**config.mk**
```make
export PLATFORM = ihp-sg13g2
export DESIGN_NAME = aurora_lane_sync_ctrl
export DESIGN_NICKNAME = d
export VERILOG_FILES = /design/src/rtl/aurora_ctrl_pkg.sv /design/src/rtl/aurora_timeout_cnt.sv /design/src/rtl/aurora_lane_sync_ctrl.sv
export SDC_FILE = /design/constraint.sdc
export NUM_CORES = 1
export LEC_CHECK = 0
export ABC_AREA = 1
export ABC_CLOCK_PERIOD_IN_PS = 3000
export BUFFER_PORTS_ARGS = -buffer_cell sg13g2_buf_2
export CAP_MARGIN = 10
export CORE_MARGIN = 20
export CORE_UTILIZATION = 57
export DETAILED_ROUTE_END_ITERATION = 10
export PLACE_DENSITY = 0.88
export SKIP_LAST_GASP = 1
export SLEW_MARGIN = 20
export SYNTH_ARGS = -nofsm -noshare
export SYNTH_HDL_FRONTEND = slang
export SYNTH_SLANG_ARGS = --single-unit
export TNS_END_PERCENT = 100
```
**constraint.sdc**
```tcl
create_clock -name clk160 -period 3 [get_ports clk160]
set_input_delay 0.6 -clock clk160 [delete_from_list [all_inputs] [get_ports clk160]]
set_output_delay 0.6 -clock clk160 [all_outputs]
set_load 0.02 [all_outputs]
```
**src/rtl/aurora_ctrl_pkg.sv**
```systemverilog
// Shared state encoding and default parameters for the Aurora lane bring-up controller.
package aurora_ctrl_pkg;

    typedef enum logic [2:0] {
        ST_IDLE      = 3'd0,
        ST_LANE_RST  = 3'd1,
        ST_WAIT_SYNC = 3'd2,
        ST_UP        = 3'd3,
        ST_FAULT     = 3'd4
    } state_e;

    localparam int DEF_NUM_LANES    = 8;
    localparam int DEF_RST_CYCLES   = 16;
    localparam int DEF_SYNC_TIMEOUT = 65536;
    localparam int DEF_MAX_RETRIES  = 4;
    localparam int DEF_LOSS_FILTER  = 8;

endpackage

```
**src/rtl/aurora_timeout_cnt.sv**
```systemverilog
// Saturating up-counter with clear-load and a terminal-count flag; reused for the
// lane reset pulse, the blocksync timeout and the loss-of-sync filter.
module aurora_timeout_cnt #(
    parameter int WIDTH    = 8,
    parameter int TERMINAL = 15
) (
    input  logic i_clk,
    input  logic i_rst,
    input  logic i_load,
    input  logic i_en,
    output logic o_tc
);

    localparam logic [WIDTH-1:0] TC_VAL = WIDTH'(TERMINAL);

    logic [WIDTH-1:0] r_count;

    // Count register: load clears, enable increments up to the terminal value and holds there.
    always_ff @(posedge i_clk) begin
        if (i_rst) begin
            r_count <= {WIDTH{1'b0}};
        end else if (i_load) begin
            r_count <= {WIDTH{1'b0}};
        end else if (i_en && (r_count != TC_VAL)) begin
            r_count <= r_count + WIDTH'(1);
        end else begin
            r_count <= r_count;
        end
    end

    assign o_tc = (r_count == TC_VAL);

endmodule

```
**src/rtl/aurora_lane_sync_ctrl.sv**
```systemverilog
// Bring-up supervisor for a bank of Aurora Rx lanes: pulses lane resets, waits for
// blocksync on all masked lanes, retries on timeout and filters transient sync loss.
module aurora_lane_sync_ctrl
    import aurora_ctrl_pkg::*;
#(
    parameter int NUM_LANES    = DEF_NUM_LANES,
    parameter int RST_CYCLES   = DEF_RST_CYCLES,
    parameter int SYNC_TIMEOUT = DEF_SYNC_TIMEOUT,
    parameter int MAX_RETRIES  = DEF_MAX_RETRIES,
    parameter int LOSS_FILTER  = DEF_LOSS_FILTER
) (
    input  logic                                 clk160,
    input  logic                                 rst,
    input  logic                                 en,
    input  logic [NUM_LANES-1:0]                 lane_mask,
    input  logic [NUM_LANES-1:0]                 blocksync_in,
    output logic [NUM_LANES-1:0]                 lane_rst,
    output logic [NUM_LANES-1:0]                 lanes_up,
    output logic                                 channel_up,
    output logic                                 fault,
    output logic [$clog2(MAX_RETRIES+1)-1:0]     retry_count,
    output logic [2:0]                           state_out
);

    localparam int               RC_W   = $clog2(MAX_RETRIES + 1);
    localparam logic [RC_W-1:0]  MAX_RC = RC_W'(MAX_RETRIES);

    state_e                 r_state;
    logic [NUM_LANES-1:0]   r_lane_rst;
    logic [NUM_LANES-1:0]   r_lanes_up;
    logic                   r_channel_up;
    logic                   r_fault;
    logic [RC_W-1:0]        r_retry_count;

    state_e                 w_state_nxt;
    logic [RC_W-1:0]        w_retry_nxt;
    logic [RC_W-1:0]        w_retry_inc;
    logic [NUM_LANES-1:0]   w_masked;
    logic                   w_all_sync;
    logic                   w_rst_done;
    logic                   w_sync_to;
    logic                   w_loss_tc;

    assign w_masked    = blocksync_in & lane_mask;
    // An empty mask never counts as synced, so it can only end in a timeout.
    assign w_all_sync  = (lane_mask != {NUM_LANES{1'b0}}) && (w_masked == lane_mask);
    assign w_retry_inc = (r_retry_count == MAX_RC) ? r_retry_count : (r_retry_count + RC_W'(1));

    aurora_timeout_cnt #(
        .WIDTH    ($clog2(RST_CYCLES + 1)),
        .TERMINAL (RST_CYCLES - 1)
    ) u_rst_cnt (
        .i_clk  (clk160),
        .i_rst  (rst),
        .i_load ((r_state != ST_LANE_RST) || !en),
        .i_en   (r_state == ST_LANE_RST),
        .o_tc   (w_rst_done)
    );

    aurora_timeout_cnt #(
        .WIDTH    ($clog2(SYNC_TIMEOUT + 1)),
        .TERMINAL (SYNC_TIMEOUT - 1)
    ) u_sync_cnt (
        .i_clk  (clk160),
        .i_rst  (rst),
        .i_load ((r_state != ST_WAIT_SYNC) || !en),
        .i_en   (r_state == ST_WAIT_SYNC),
        .o_tc   (w_sync_to)
    );

    // Terminal at LOSS_FILTER-1 so the drop happens on the LOSS_FILTER-th bad clock.
    aurora_timeout_cnt #(
        .WIDTH    ($clog2(LOSS_FILTER + 1)),
        .TERMINAL (LOSS_FILTER - 1)
    ) u_loss_cnt (
        .i_clk  (clk160),
        .i_rst  (rst),
        .i_load ((r_state != ST_UP) || w_all_sync || !en),
        .i_en   (r_state == ST_UP),
        .o_tc   (w_loss_tc)
    );

    // Next-state and next retry count; en low overrides every other transition.
    always_comb begin
        w_state_nxt = r_state;
        w_retry_nxt = r_retry_count;
        if (!en) begin
            w_state_nxt = ST_IDLE;
            w_retry_nxt = {RC_W{1'b0}};
        end else begin
            case (r_state)
                ST_IDLE: begin
                    w_state_nxt = ST_LANE_RST;
                end
                ST_LANE_RST: begin
                    if (w_rst_done) begin
                        w_state_nxt = ST_WAIT_SYNC;
                    end else begin
                        w_state_nxt = ST_LANE_RST;
                    end
                end
                ST_WAIT_SYNC: begin
                    if (w_all_sync) begin
                        w_state_nxt = ST_UP;
                        w_retry_nxt = {RC_W{1'b0}};
                    end else if (w_sync_to) begin
                        w_retry_nxt = w_retry_inc;
                        w_state_nxt = (w_retry_inc == MAX_RC) ? ST_FAULT : ST_LANE_RST;
                    end else begin
                        w_state_nxt = ST_WAIT_SYNC;
                    end
                end
                ST_UP: begin
                    w_retry_nxt = {RC_W{1'b0}};
                    if (!w_all_sync && w_loss_tc) begin
                        w_state_nxt = ST_LANE_RST;
                    end else begin
                        w_state_nxt = ST_UP;
                    end
                end
                ST_FAULT: begin
                    w_state_nxt = ST_FAULT;
                end
                default: begin
                    w_state_nxt = ST_IDLE;
                    w_retry_nxt = {RC_W{1'b0}};
                end
            endcase
        end
    end

    // State and output registers; outputs are decoded from the next state so they align with state_out.
    always_ff @(posedge clk160) begin
        if (rst) begin
            r_state       <= ST_IDLE;
            r_retry_count <= {RC_W{1'b0}};
            r_lane_rst    <= {NUM_LANES{1'b1}};
            r_lanes_up    <= {NUM_LANES{1'b0}};
            r_channel_up  <= 1'b0;
            r_fault       <= 1'b0;
        end else begin
            r_state       <= w_state_nxt;
            r_retry_count <= w_retry_nxt;
            r_lane_rst    <= ((w_state_nxt == ST_WAIT_SYNC) || (w_state_nxt == ST_UP)) ?
                             {NUM_LANES{1'b0}} : {NUM_LANES{1'b1}};
            r_lanes_up    <= w_masked;
            r_channel_up  <= (w_state_nxt == ST_UP);
            r_fault       <= (w_state_nxt == ST_FAULT);
        end
    end

    assign lane_rst    = r_lane_rst;
    assign lanes_up    = r_lanes_up;
    assign channel_up  = r_channel_up;
    assign fault       = r_fault;
    assign retry_count = r_retry_count;
    assign state_out   = r_state;

endmodule
```
Word-level counts from Yosys, hierarchy flattened
Cells that the tools add are included.
{"block": "classes", "n_reduce_logical": 20, "mux": 12, "add_sub_neg": 4, "n_eq_ne": 20, "n_bitwise": 3}
{"cell": "2-to-1 mux 3 bit", "count": 7}
{"cell": "adder 17 x 1 -> 17 bit (second input constant)", "count": 1}
{"cell": "== test 17 x 16 -> 1 bit (second input constant)", "count": 1}
{"cell": "!= test 17 x 16 -> 1 bit (second input constant)", "count": 1}
{"cell": "case mux 3 bit (5 select lines)", "count": 1}
{"cell": "== test 3 x 2 -> 1 bit (second input constant)", "count": 4}
{"cell": "== test 3 bit (second input constant)", "count": 4}
{"cell": "AND 8 bit", "count": 1}
{"cell": "== test 8 bit", "count": 1}
{"cell": "2-to-1 mux 8 bit", "count": 1}
{"cell": "nonzero test 8 bit", "count": 1}
{"cell": "OR reduction 2 bit", "count": 4}
{"cell": "!= test 3 x 2 -> 1 bit (second input constant)", "count": 2}
{"cell": "case mux 3 bit (2 select lines)", "count": 1}
{"cell": "adder 5 x 1 -> 5 bit (second input constant)", "count": 1}
{"cell": "== test 5 x 4 -> 1 bit (second input constant)", "count": 1}
{"cell": "logical AND 1 bit", "count": 5}
{"cell": "logical OR 1 bit", "count": 5}
{"cell": "!= test 5 x 4 -> 1 bit (second input constant)", "count": 1}
{"cell": "adder 4 x 1 -> 4 bit (second input constant)", "count": 1}
{"cell": "== test 4 x 3 -> 1 bit (second input constant)", "count": 1}
{"cell": "2-to-1 mux 2 bit", "count": 2}
{"cell": "!= test 4 x 3 -> 1 bit (second input constant)", "count": 1}
{"cell": "adder 3 x 1 -> 3 bit (second input constant)", "count": 1}
{"cell": "8 further kinds", "count": 10}
{"block": "totals", "wordCells": 68, "inputBits": 19, "output_inout_bits": 24, "reg_bits": 50}

Longest topological paths before layout
Gate-level depths: netlist of the first run.
{"block": "depth", "ltp_word": 11, "ltp_mapped": 11, "ltp_nobuf": 11}

Modules after synthesis
A second synthesis of the first run with hierarchy kept.
{"block": "hier_totals", "cells_unflattened": 325, "hier_area_um2": 4448.8}
{"mod": "aurora_timeout_cnt (u_sync_cnt)", "cells_per_inst": 132, "seq_area_each_um2": 832.8, "n_inst": 1, "area_each_um2": 1845.2}
{"mod": "aurora_lane_sync_ctrl", "cells_per_inst": 128, "seq_area_each_um2": 783.8, "n_inst": 1, "area_each_um2": 1716.3}
{"mod": "aurora_timeout_cnt (u_rst_cnt)", "cells_per_inst": 38, "seq_area_each_um2": 244.9, "n_inst": 1, "area_each_um2": 500.8}
{"mod": "aurora_timeout_cnt (u_loss_cnt)", "cells_per_inst": 27, "seq_area_each_um2": 196.0, "n_inst": 1, "area_each_um2": 386.5}

Worst setup path before layout of the first run
OpenSTA, ideal clock, no wires.
{"block": "synth_path", "path_kind": "input port to flip-flop", "start": "input rst", "end": "register u_sync_cnt.r_count[11]", "arrival_ns": 1.322, "setup_ns": 0.130, "required_ns": 2.870, "path_slack_ns": 1.548, "path_stages": 7, "path_cell_list": "buf_4 -> nor2b_1 -> inv_1 -> nor2_1 -> inv_2 -> buf_4 -> nor3_1"}
{"block": "synth_between", "elab_chain_cells": 1}
{"item": "start, declared", "line_no": "aurora_lane_sync_ctrl.sv:13", "source": "input logic rst,"}
{"item": "OR reduction 2 bit (no source line)"}
{"item": "end signal, assigned", "line_no": "aurora_timeout_cnt.sv:21", "source": "r_count <= {WIDTH{1'b0}};"}
{"item": "end signal, assigned", "line_no": "aurora_timeout_cnt.sv:23", "source": "r_count <= {WIDTH{1'b0}};"}
{"item": "end signal, assigned", "line_no": "aurora_timeout_cnt.sv:25", "source": "r_count <= r_count + WIDTH'(1);"}
{"item": "end, declared", "line_no": "aurora_timeout_cnt.sv:16", "source": "logic [WIDTH-1:0] r_count;"}
No other way between the ends.
A chain may end at the register's enable or synchronous reset.

Final worst setup path of the first run
{"block": "layout_path", "start": "input en", "end": "register u_sync_cnt.r_count[2]"}
{"block": "layout_between", "elab_chain_cells": 3}
{"item": "start, declared", "line_no": "aurora_lane_sync_ctrl.sv:14", "source": "input logic en,"}
{"item": "logical NOT 1 bit"}
{"item": "logical OR 1 bit", "line_no": "aurora_lane_sync_ctrl.sv:66", "source": ".i_load ((r_state != ST_WAIT_SYNC) || !en),"}
{"item": "OR reduction 2 bit (no source line)"}
{"item": "end signal, assigned", "line_no": "aurora_timeout_cnt.sv:23"}
{"item": "end signal, assigned", "line_no": "aurora_timeout_cnt.sv:25"}
{"item": "end signal, assigned", "line_no": "aurora_timeout_cnt.sv:27", "source": "r_count <= r_count;"}
No other way between the ends.

==> summary.txt, run 1 <==
==================================================================================================
Gates resized, CTS repair ...........................................................            0
Yosys cell types ....................................................................           23
Skew-Pair Late Insertion Delay ......................................................       220 ps
Number of antenna violations at the first check in global routing ...................            0
CP endpoint kind ....................................................................     register
Die area ............................................................................    15300 um2
Minimum clock period ................................................................      1540 ps
Sequential cell area ................................................................     2060 um2
Routed wirelength normalized by instance count ......................................      17.4 um
Placeable core region ...............................................................     6590 um2
Post-Route Skew .....................................................................      5.17 ps
ANT nets after route ................................................................            0
# Taps ..............................................................................            0
Critical Path Fanout Max ............................................................            8
Remaining global-route overflow .....................................................            0
Leakage .............................................................................       129 nW
Number of remaining DRC errors ......................................................            0
P per Cell Area .....................................................................   219 nW/um2
Metal4 wire length ..................................................................        91 um
Area grow syn2layout ................................................................        19.7%
Port-buffer cells ...................................................................           42
Final Power .........................................................................      1.04 mW
Pin count of the biggest net entering global routing ................................            9
CTS sink cnt ........................................................................           42
IR Drop Worst-Case VDD ..............................................................      1.52 mV
Finished Layout Cells ...............................................................          374
Vertical die dimension ..............................................................       124 um
Total number of vias ................................................................         1852
CP required .........................................................................      3090 ps
Number of buffers inserted to repair setup after CTS ................................            0
Setup tns final .....................................................................         0 ps
Initial core utilization ............................................................        60.5%
Result of the run ................................................................... complete, no violations
Flops & latches, synth ..............................................................           42
Number of cell rows .................................................................           21
GRT Total Usage .....................................................................        6.19%
Most frequent cell after synthesis .................................................. sg13g2_nor2_1
Logic depth of the worst register-to-register path ..................................           11
Fraction of final layout cells with drive strength greater than 1 ...................        16.6%
First-pass iteration count of the detailed router ...................................            4
Total Routed Length .................................................................      6.51 mm
Root cell of the clock tree ......................................................... sg13g2_buf_4
Number of cells on the worst hold path ..............................................            2
Cell type with the largest total area after synthesis ............................... sg13g2_dfrbpq_1
Max-cap violations ..................................................................            0
CTS tree ............................................................................         done
Final worst-path cycle share ........................................................        51.2%
Unrepaired setup endpoints after global routing .....................................        false
Area share of the largest cell type after synthesis .................................        51.6%
Number of antenna repair diodes .....................................................            0
Count of pins on the block boundary .................................................           43
Post-placement cell count ...........................................................          359
Initial detailed-routing violation count ............................................           81
TritonCTS buffer count ..............................................................            9
Number of max-slew violations in the final report ...................................            0
Length of routed wiring on Metal2 ...................................................      3.74 mm
Number of levels the H-tree was split into ..........................................            3
Min-Delay Path Class ................................................................ register to register
First-pass GRT wire length ..........................................................      10.7 mm
Post-Synthesis Cells ................................................................          282
Post-synthesis sequential area ratio ................................................        51.6%
Via-to-Cell Ratio ...................................................................         4.95
Endpoint arrival time on the critical path ..........................................      1630 ps
Transition time of the tightest slew-check pin ......................................       239 ps
Biggest area contributors in the synthesized netlist ................................ sg13g2_dfrbpq_1, sg13g2_nor2_1, sg13g2_nand2_1
Hold-fix buffer count after cts .....................................................            0
Net count, final ....................................................................          389
Hold Fails Final Rpt ................................................................            0
DR WL Metal3 ........................................................................      2.68 mm
Combined area of the multi-input logic cells ........................................     1590 um2
Syn Std Cell Area ...................................................................     3990 um2
Clock transition time at the flip-flop clock pins of the worst setup and hold paths .        40 ps
Final setup fails ...................................................................            0
Placer Congestion ...................................................................        0.572
Via count of the first global-routing pass ..........................................         1897
Count of fill cells added during filler insertion ...................................          327
Synth cell count leaders ............................................................ sg13g2_nor2_1, sg13g2_inv_1, sg13g2_dfrbpq_1
Synthesis warning total .............................................................            1
Primary FF master, synth ............................................................ sg13g2_dfrbpq_1
Relative slew margins ...............................................................        90.5%
Die Span X ..........................................................................       124 um
Critical Path Source Type ...........................................................   input port
Avg Inst Size Synth .................................................................     14.1 um2
Maximum clock rate ..................................................................      651 MHz
Setup Crit Path Kind ................................................................ input port to register
Max-fanout violation count ..........................................................            0
Hpwl dp .............................................................................      5.30 mm
Number of buffers on the longest clock path .........................................            2
==================================================================================================
[final timing paths]
| check | startpoint | to | slack, ps |
|---|---|---|---|
| max | en | u_sync_cnt.r_count[2] | 1460 |
| min | u_sync_cnt.r_count[1] | u_sync_cnt.r_count[1] | 300 |
| max reg2reg | u_sync_cnt.r_count[11] | u_sync_cnt.r_count[13] | 1570 |
| min reg2reg | u_sync_cnt.r_count[1] | u_sync_cnt.r_count[1] | 300 |
[worst max-delay path, stage by stage]
cell and delay, ps:
sg13g2_buf_2 50, sg13g2_nor2b_1 230, sg13g2_inv_1 170, sg13g2_nor2_1 160, sg13g2_inv_2 110, sg13g2_buf_1 180
sg13g2_nor3_1 120
[layout by cell type, fill, tap and decap left out, types with 5 or more instances in the layout]
master,count
sg13g2_a21oi_1,17
sg13g2_buf_2,42
sg13g2_buf_4,9
sg13g2_dfrbpq_1,42
sg13g2_inv_1,50
sg13g2_nand2_1,37
sg13g2_nand3_1,16
sg13g2_nor2_1,50
sg13g2_nor2b_1,9
sg13g2_nor3_1,28
sg13g2_o21ai_1,5
sg13g2_tiehi,42
sg13g2_xnor2_1,6
[registers in the layout, summed over array words and instances, names as in the netlist]
name	flops
u_sync_cnt.r_count	17
lanes_up	8
u_rst_cnt.r_count	5
u_loss_cnt.r_count	4
retry_count	3
state_out	3
channel_up	1
lane_rst	1
[per-layer routing]
layer,track usage (%),part of all wire (%)
Metal2,16.3,57
Metal3,9.30,41
Metal5,0,0
Metal4,0,1.4
[power breakdown]
part           switching (mW)  internal, mW  total, mW
clock                   0.128         0.116      0.244
combinational          0.0251        0.0145     0.0396
sequential            0.00124         0.759      0.760
total                   0.154         0.890       1.04
[kinds of logic (layout without fill, tap and decap cells)]
| family | count (synthesis) | count (layout) | share of synthesized area (%) |
|---|---|---|---|
| flops | 42 | 42 | 51.6 |
| other cells | 1 | 42 | 0.182 |
| xor+xnor | 6 | 6 | 2.18 |
| compound gates | 25 | 25 | 6.05 |
| buf+inv | 55 | 106 | 8.37 |
| simple gates | 153 | 153 | 31.6 |
[area by class of cell]
cell class / count / area share, %
clock inverter: 6 / 0.684
timing repair buffer: 46 / 8.59
sequential: 42 / 43.1
tie: 42 / 6.39
multi-input combinational: 184 / 33.3
inverter: 45 / 5.17
clock buffer: 9 / 2.74
[metrics by stage]
stage / area (um2) / setup WS [ps] / util (%) / hold WS [ps]
5_1_grt: 4770 / 1370 / 72.4 / 307
2_1_floorplan: 4290 / 1550 / - / 265
6_report: 4770 / 1460 / 72.4 / 299
4_1_cts: 4770 / 1490 / 72.4 / 300
3_3_place_gp: 4610 / 1300 / 69.9 / 278
3_5_place_dp: 4610 / 1260 / 69.9 / 287
No activity file was read; power rests on OpenSTA's default activity.
==> run 2, diff against run 1 <==
--- a/config.mk
+++ b/config.mk
@@ -6,13 +6,13 @@
 export NUM_CORES = 1
 export LEC_CHECK = 0
 export ABC_AREA = 1
-export ABC_CLOCK_PERIOD_IN_PS = 3000
+export ABC_CLOCK_PERIOD_IN_PS = 1450
 export BUFFER_PORTS_ARGS = -buffer_cell sg13g2_buf_2
 export CAP_MARGIN = 10
 export CORE_MARGIN = 20
-export CORE_UTILIZATION = 57
+export CORE_UTILIZATION = 56
 export DETAILED_ROUTE_END_ITERATION = 10
-export PLACE_DENSITY = 0.88
+export PLACE_DENSITY = 0.87
 export SKIP_LAST_GASP = 1
 export SLEW_MARGIN = 20
 export SYNTH_ARGS = -nofsm -noshare
==> constraint.sdc (replaced) <==
create_clock -name clk160 -period 1.45 [get_ports clk160]
set_input_delay 0.29 -clock clk160 [delete_from_list [all_inputs] [get_ports clk160]]
set_output_delay 0.29 -clock clk160 [all_outputs]
set_load 0.02 [all_outputs]
==> run 2 against run 1 <==
Effect of this change: non-clock buffer count increased by 11; combinational power increased by 110%; critical path type is now register to register; clock skew increased by 2.9 ps; critical path depth increased by 3; first-iteration DRC count increased by 53%; total power increased by 110%; wire length increased by 8.0%.
==> summary.txt, run 2 (synthesis gave the netlist of run 1 again) <==
==================================================================================================
Count of pins on the block boundary .................................................           43
Max-cap violations ..................................................................            0
Number of remaining DRC errors ......................................................            0
Max FFs per register ................................................................           17
Leakage .............................................................................       133 nW
Place WS ............................................................................       118 ps
Origin of the worst min-delay path .................................................. blocksync_in[2]
Crit path setup slack, layout .......................................................       137 ps
Final Core Density ..................................................................        72.8%
Post-Route Skew .....................................................................      8.03 ps
CTS sink cnt ........................................................................           42
Crit path largest cell delay ........................................................       210 ps
Maximum clock rate ..................................................................      761 MHz
Initial core utilization ............................................................        59.8%
Skew-Pair Late Insertion Delay ......................................................       220 ps
Routed wirelength normalized by instance count ......................................      18.3 um
Biggest register .................................................................... u_sync_cnt.r_count
CP endpoint kind ....................................................................     register
Total Routed Length .................................................................      7.04 mm
Number of buffers on the longest clock path .........................................            2
Setup tns final .....................................................................         0 ps
Unrepaired setup endpoints after global routing .....................................        false
First-pass GRT wire length ..........................................................      11.4 mm
Relative slew margins ...............................................................        92.3%
Remaining global-route overflow .....................................................            0
Slowest CP cell ..................................................................... sg13g2_dfrbpq_1
Worst setup path startpoint ......................................................... u_sync_cnt.r_count[11]
Net count, final ....................................................................          400
Max-fanout violation count ..........................................................            0
Placeable core region ...............................................................     6670 um2
Fraction of final layout cells with drive strength greater than 1 ...................        16.1%
Most used cells in the layout excluding fill and tap cells .......................... sg13g2_inv_1, sg13g2_nor2_1, sg13g2_dfrbpq_1, sg13g2_tiehi, sg13g2_buf_2
Root cell of the clock tree ......................................................... sg13g2_buf_4
Area grow syn2layout ................................................................        21.7%
Critical Path Source Type ...........................................................     register
Number of levels the H-tree was split into ..........................................            3
CTS tree ............................................................................         done
Via count of the first global-routing pass ..........................................         1935
Hold Fails Final Rpt ................................................................            0
Hold-fix buffer count after cts .....................................................            0
Final Power .........................................................................      2.16 mW
ANT nets after route ................................................................            0
First-pass iteration count of the detailed router ...................................            4
Die Span X ..........................................................................       124 um
Port-buffer cells ...................................................................           42
Result of the run ................................................................... complete, no violations
Total number of vias ................................................................         1928
Minimum clock period ................................................................      1310 ps
GRT Total Usage .....................................................................        6.58%
Hpwl dp .............................................................................      5.80 mm
Combined area of the multi-input logic cells ........................................     1590 um2
Die area ............................................................................    15500 um2
Clock transition time at the flip-flop clock pins of the worst setup and hold paths .        50 ps
Critical Path Fanout Max ............................................................            8
Number of antenna repair diodes .....................................................            0
CP required .........................................................................      1550 ps
Sequential cell area ................................................................     2060 um2
Number of antenna violations at the first check in global routing ...................            0
Initial detailed-routing violation count ............................................          124
P per Cell Area .....................................................................   445 nW/um2
Pin count of the biggest net entering global routing ................................            9
Number of max-slew violations in the final report ...................................            0
Final setup fails ...................................................................            0
IR Drop Worst-Case VDD ..............................................................      6.95 mV
Transition time of the tightest slew-check pin ......................................       193 ps
Endpoint arrival time on the critical path ..........................................      1410 ps
Placer Congestion ...................................................................        0.534
Count of fill cells added during filler insertion ...................................          311
Final worst-path cycle share ........................................................        90.6%
Reg2Reg Launch Point ................................................................ u_sync_cnt.r_count[11]
# Taps ..............................................................................            0
Number of cell rows .................................................................           21
Setup Crit Path Kind ................................................................ register to register
Via-to-Cell Ratio ...................................................................         5.01
TritonCTS buffer count ..............................................................            9
Vertical die dimension ..............................................................       124 um
Worst-path cell chain ............................................................... nand2_1 > inv_1 > nand3_1 > nor2_2 > nand3_1 > nand2_2 > buf_1 > nor2_1 > xnor2_1 > nor2_1
Min-Delay Path Class ................................................................ input port to register
==================================================================================================
run 2: layout make-up:
class,instances,share of cell area (%)
Timing Repair Buffer,57,10.1
Tie cell,42,6.28
Clock inverter,6,0.673
Inverter,45,5.09
Clock buffer,9,2.69
Multi-Input combinational cell,184,32.8
Sequential cell,42,42.4
run 2: final timing paths:
kind	end	slack [ps]	cells after the start
max	u_sync_cnt.r_count[14]	140	10
min	lanes_up[2]	210	3
max reg2reg	u_sync_cnt.r_count[14]	140	10
min reg2reg	u_sync_cnt.r_count[1]	300	2
run 2: timing repair:
action                     4_1_cts  5_1_grt
setup endpoints to repair        0        1
resized for setup                0        0
setup buffers                    0        5
run 2: worst max-delay path: cells and delay by family (launching register included):
| kind | cells | cell delay, ps |
|---|---|---|
| xor+xnor | 1 | 90 |
| simple gates | 7 | 710 |
| buf+inv | 2 | 180 |
| flops | 1 | 210 |
run 2: per-stage QoR:
| stage | area, um2 | hold slack [ps] | cells |
|---|---|---|---|
| 3_5_place_dp | 4650 | 291 | 365 |
| 5_1_grt | 4850 | 192 | 385 |
| 6_report | 4850 | 213 | 385 |
| 2_1_floorplan | 4290 | 265 | 323 |
| 4_1_cts | 4820 | 202 | 380 |
| 3_3_place_gp | 4650 | 278 | 365 |
run 2: per-layer routing:
layer   share of wire, %  wire (um)  vias to the layer above  global-route usage (%)
Metal1                 -          -                     1071                       -
Metal2                58       4050                      804                    18.4
Metal3                38       2640                       53                    9.09
Metal4               4.8        337                        0                  0.0907
Metal5                 0          0                        -                       0
run 2: where the power goes:
| group | internal, mW | total [mW] | switching, mW |
|---|---|---|---|
| logic | 0.0309 | 0.0832 | 0.0523 |
| clock network | 0.240 | 0.500 | 0.260 |
| registers | 1.57 | 1.57 | 0.00293 |
==> run 3, diff against run 2 <==
--- a/config.mk
+++ b/config.mk
@@ -9,10 +9,12 @@
 export ABC_CLOCK_PERIOD_IN_PS = 1450
 export BUFFER_PORTS_ARGS = -buffer_cell sg13g2_buf_2
 export CAP_MARGIN = 10
+export CELL_PAD_IN_SITES_DETAIL_PLACEMENT = 1
+export CELL_PAD_IN_SITES_GLOBAL_PLACEMENT = 2
 export CORE_MARGIN = 20
-export CORE_UTILIZATION = 56
+export CORE_UTILIZATION = 35
 export DETAILED_ROUTE_END_ITERATION = 10
-export PLACE_DENSITY = 0.87
+export PLACE_DENSITY = 0.86
 export SKIP_LAST_GASP = 1
 export SLEW_MARGIN = 20
 export SYNTH_ARGS = -nofsm -noshare
==> run 3 against run 2 <==
Effect of this change: sequential power is essentially flat; total power increased by 0.65%; register-to-register slack improved by 70 ps; fmax grew 5.8%; count of clock-buffer cells in the layout is the same; combinational power grew 0.6%; cell count shrank 1.0%; largest cell class unchanged; first-iteration DRC count fell by 38%; largest power group unchanged; critical path depth fell by 2; core utilization down 28 points; wire length rose by 7.1%.
==> summary.txt, run 3 (synthesis gave the netlist of run 1 again) <==
==================================================================================================
Remaining global-route overflow .....................................................            0
Number of levels the H-tree was split into ..........................................            3
Sequential cell area ................................................................     2060 um2
Most frequent standard cell in the layout excluding fill and tap cells .............. sg13g2_inv_1
Cell area after placement ...........................................................     4670 um2
Most used cells in the layout excluding fill and tap cells .......................... sg13g2_inv_1, sg13g2_nor2_1, sg13g2_dfrbpq_1, sg13g2_tiehi, sg13g2_buf_2
Number of buffers on the longest clock path .........................................            2
Post-placement cell count ...........................................................          366
TritonCTS buffer count ..............................................................            9
Via count of the first global-routing pass ..........................................         2012
Max-fanout violation count ..........................................................            0
Setup Crit Path Kind ................................................................ register to register
Metal2 Track Usage GR ...............................................................        11.6%
Total number of vias ................................................................         1870
Final design instance area without fill .............................................     4830 um2
Hpwl dp .............................................................................      6.18 mm
Logic pwr share .....................................................................         3.9%
Placer Congestion ...................................................................        0.544
Final setup fails ...................................................................            0
Endpoint arrival time on the critical path ..........................................      1330 ps
Unrepaired setup endpoints after global routing .....................................        false
P per Cell Area .....................................................................   449 nW/um2
Total Routed Length .................................................................      7.54 mm
Internal power component ............................................................      1.84 mW
First-pass GRT wire length ..........................................................      12.0 mm
Number of antenna violations at the first check in global routing ...................            0
Number of antenna repair diodes .....................................................            0
Setup tns final .....................................................................         0 ps
Fraction of final layout cells with drive strength greater than 1 ...................        16.8%
ANT nets after route ................................................................            0
Final worst-path cycle share ........................................................        85.6%
IR Drop Worst-Case VDD ..............................................................      3.36 mV
Critical Path Fanout Max ............................................................            8
Critical Path Source Type ...........................................................     register
Die area ............................................................................    21500 um2
Length of routed wiring on Metal2 ...................................................      3.89 mm
Root cell of the clock tree ......................................................... sg13g2_buf_4
Area grow syn2layout ................................................................        21.2%
Hold_ws .............................................................................       211 ps
NetSw ...............................................................................       329 uW
CTS tree ............................................................................         done
Count of fill cells added during filler insertion ...................................          821
Net count, final ....................................................................          396
Minimum clock period ................................................................      1240 ps
Hold Fails Final Rpt ................................................................            0
Leakage .............................................................................       351 nW
Busiest layer in global routing .....................................................       Metal2
Relative slew margins ...............................................................        92.8%
Min-Delay Path Class ................................................................ input port to register
Maximum clock rate ..................................................................      806 MHz
GRT Total Usage .....................................................................        5.01%
Global-route Metal3 utilization .....................................................        8.70%
First-pass iteration count of the detailed router ...................................            4
Switching part of the total .........................................................        15.2%
Number of max-slew violations in the final report ...................................            0
Via-to-Cell Ratio ...................................................................         4.91
Post-Route Skew .....................................................................      7.63 ps
Transition time of the tightest slew-check pin ......................................       181 ps
Vertical die dimension ..............................................................       147 um
Max-cap violations ..................................................................            0
DR WL Metal3 ........................................................................      3.59 mm
Combined area of the multi-input logic cells ........................................     1590 um2
Initial detailed-routing violation count ............................................           77
Pin count of the biggest net entering global routing ................................            9
CP endpoint kind ....................................................................     register
Biggest register .................................................................... u_sync_cnt.r_count
Clock transition time at the flip-flop clock pins of the worst setup and hold paths .        50 ps
# Taps ..............................................................................            0
Die Span X ..........................................................................       147 um
Number of cell rows .................................................................           27
Port-buffer cells ...................................................................           42
Routed wirelength normalized by instance count ......................................      19.8 um
CTS sink cnt ........................................................................           42
Placeable core region ...............................................................    10900 um2
Result of the run ................................................................... complete, no violations
Global Route Metal4 Usage ...........................................................           0%
Metal4 wire length ..................................................................        50 um
Initial core utilization ............................................................        36.7%
Count of pins on the block boundary .................................................           43
Number of remaining DRC errors ......................................................            0
Power share of the sequential group .................................................        72.4%
Finished Layout Cells ...............................................................          381
Max FFs per register ................................................................           17
CP required .........................................................................      1540 ps
Clock network fraction of total power ...............................................        23.7%
Skew-Pair Late Insertion Delay ......................................................       230 ps
==================================================================================================
## run 3: cell count changes in the layout (fill, tap and decap cells not counted), sizes merged
cell	before	now
buf	66	62
## run 3: power by group through the flow
stage	Combinational (mW)	Sequential [mW]	Clock (mW)
2_1_floorplan	0.0411	1.60	0
3_3_place_gp	0.0821	1.59	0
3_5_place_dp	0.0833	1.59	0
4_1_cts	0.0835	1.57	0.547
5_1_grt	0.0958	1.57	0.593
6_report	0.0837	1.57	0.515
## run 3: layer usage
layer	share of wire, %	vias to the layer above
Metal4	0.66	3
Metal1	-	1063
Metal3	48	8
Metal2	52	796
Metal5	0.066	-
## run 3: timing repair
item | in CTS | in global routing
setup buffers | 0 | 0
setup endpoints to repair | 0 | 2
resized for setup | 0 | 1
hold buffers | 0 | 0
## run 3: worst paths after layout
path	from	end	slack [ps]	cells after the start
worst max-delay path	state_out[2]	u_sync_cnt.r_count[1]	210	8
worst min-delay path	blocksync_in[4]	lanes_up[4]	210	3
worst max register to register	state_out[2]	u_sync_cnt.r_count[1]	210	8
worst min register to register	u_rst_cnt.r_count[1]	u_rst_cnt.r_count[1]	290	2
## run 3: layout make-up
| class | instances | area share, % |
|---|---|---|
| flip-flops and latches | 42 | 42.6 |
| multi-input cells | 184 | 33.0 |
| repair buffers | 53 | 9.68 |
| tie cells | 42 | 6.31 |
| inverters | 45 | 5.11 |
| clock buffers | 9 | 2.70 |
| clock inverters | 6 | 0.676 |
## run 3: through the flow
stage               utilization [%]  setup WS (ps)  power [mW]
finish                         44.4            209        2.17
global placement               42.9            161        1.68
detailed placement             42.9            130        1.68
global route                   44.4           43.9        2.26
CTS                            44.4            112        2.20
floorplan                         -            308        1.64
## run 3: critical path, stage by stage, from the launching register on
cell and delay (ps):
sg13g2_dfrbpq_1 230, sg13g2_inv_1 60, sg13g2_nand2_1 110, sg13g2_nor2_2 130, sg13g2_inv_1 110, sg13g2_nor2_2 100
sg13g2_inv_2 100, sg13g2_buf_4 120, sg13g2_nor3_1 130
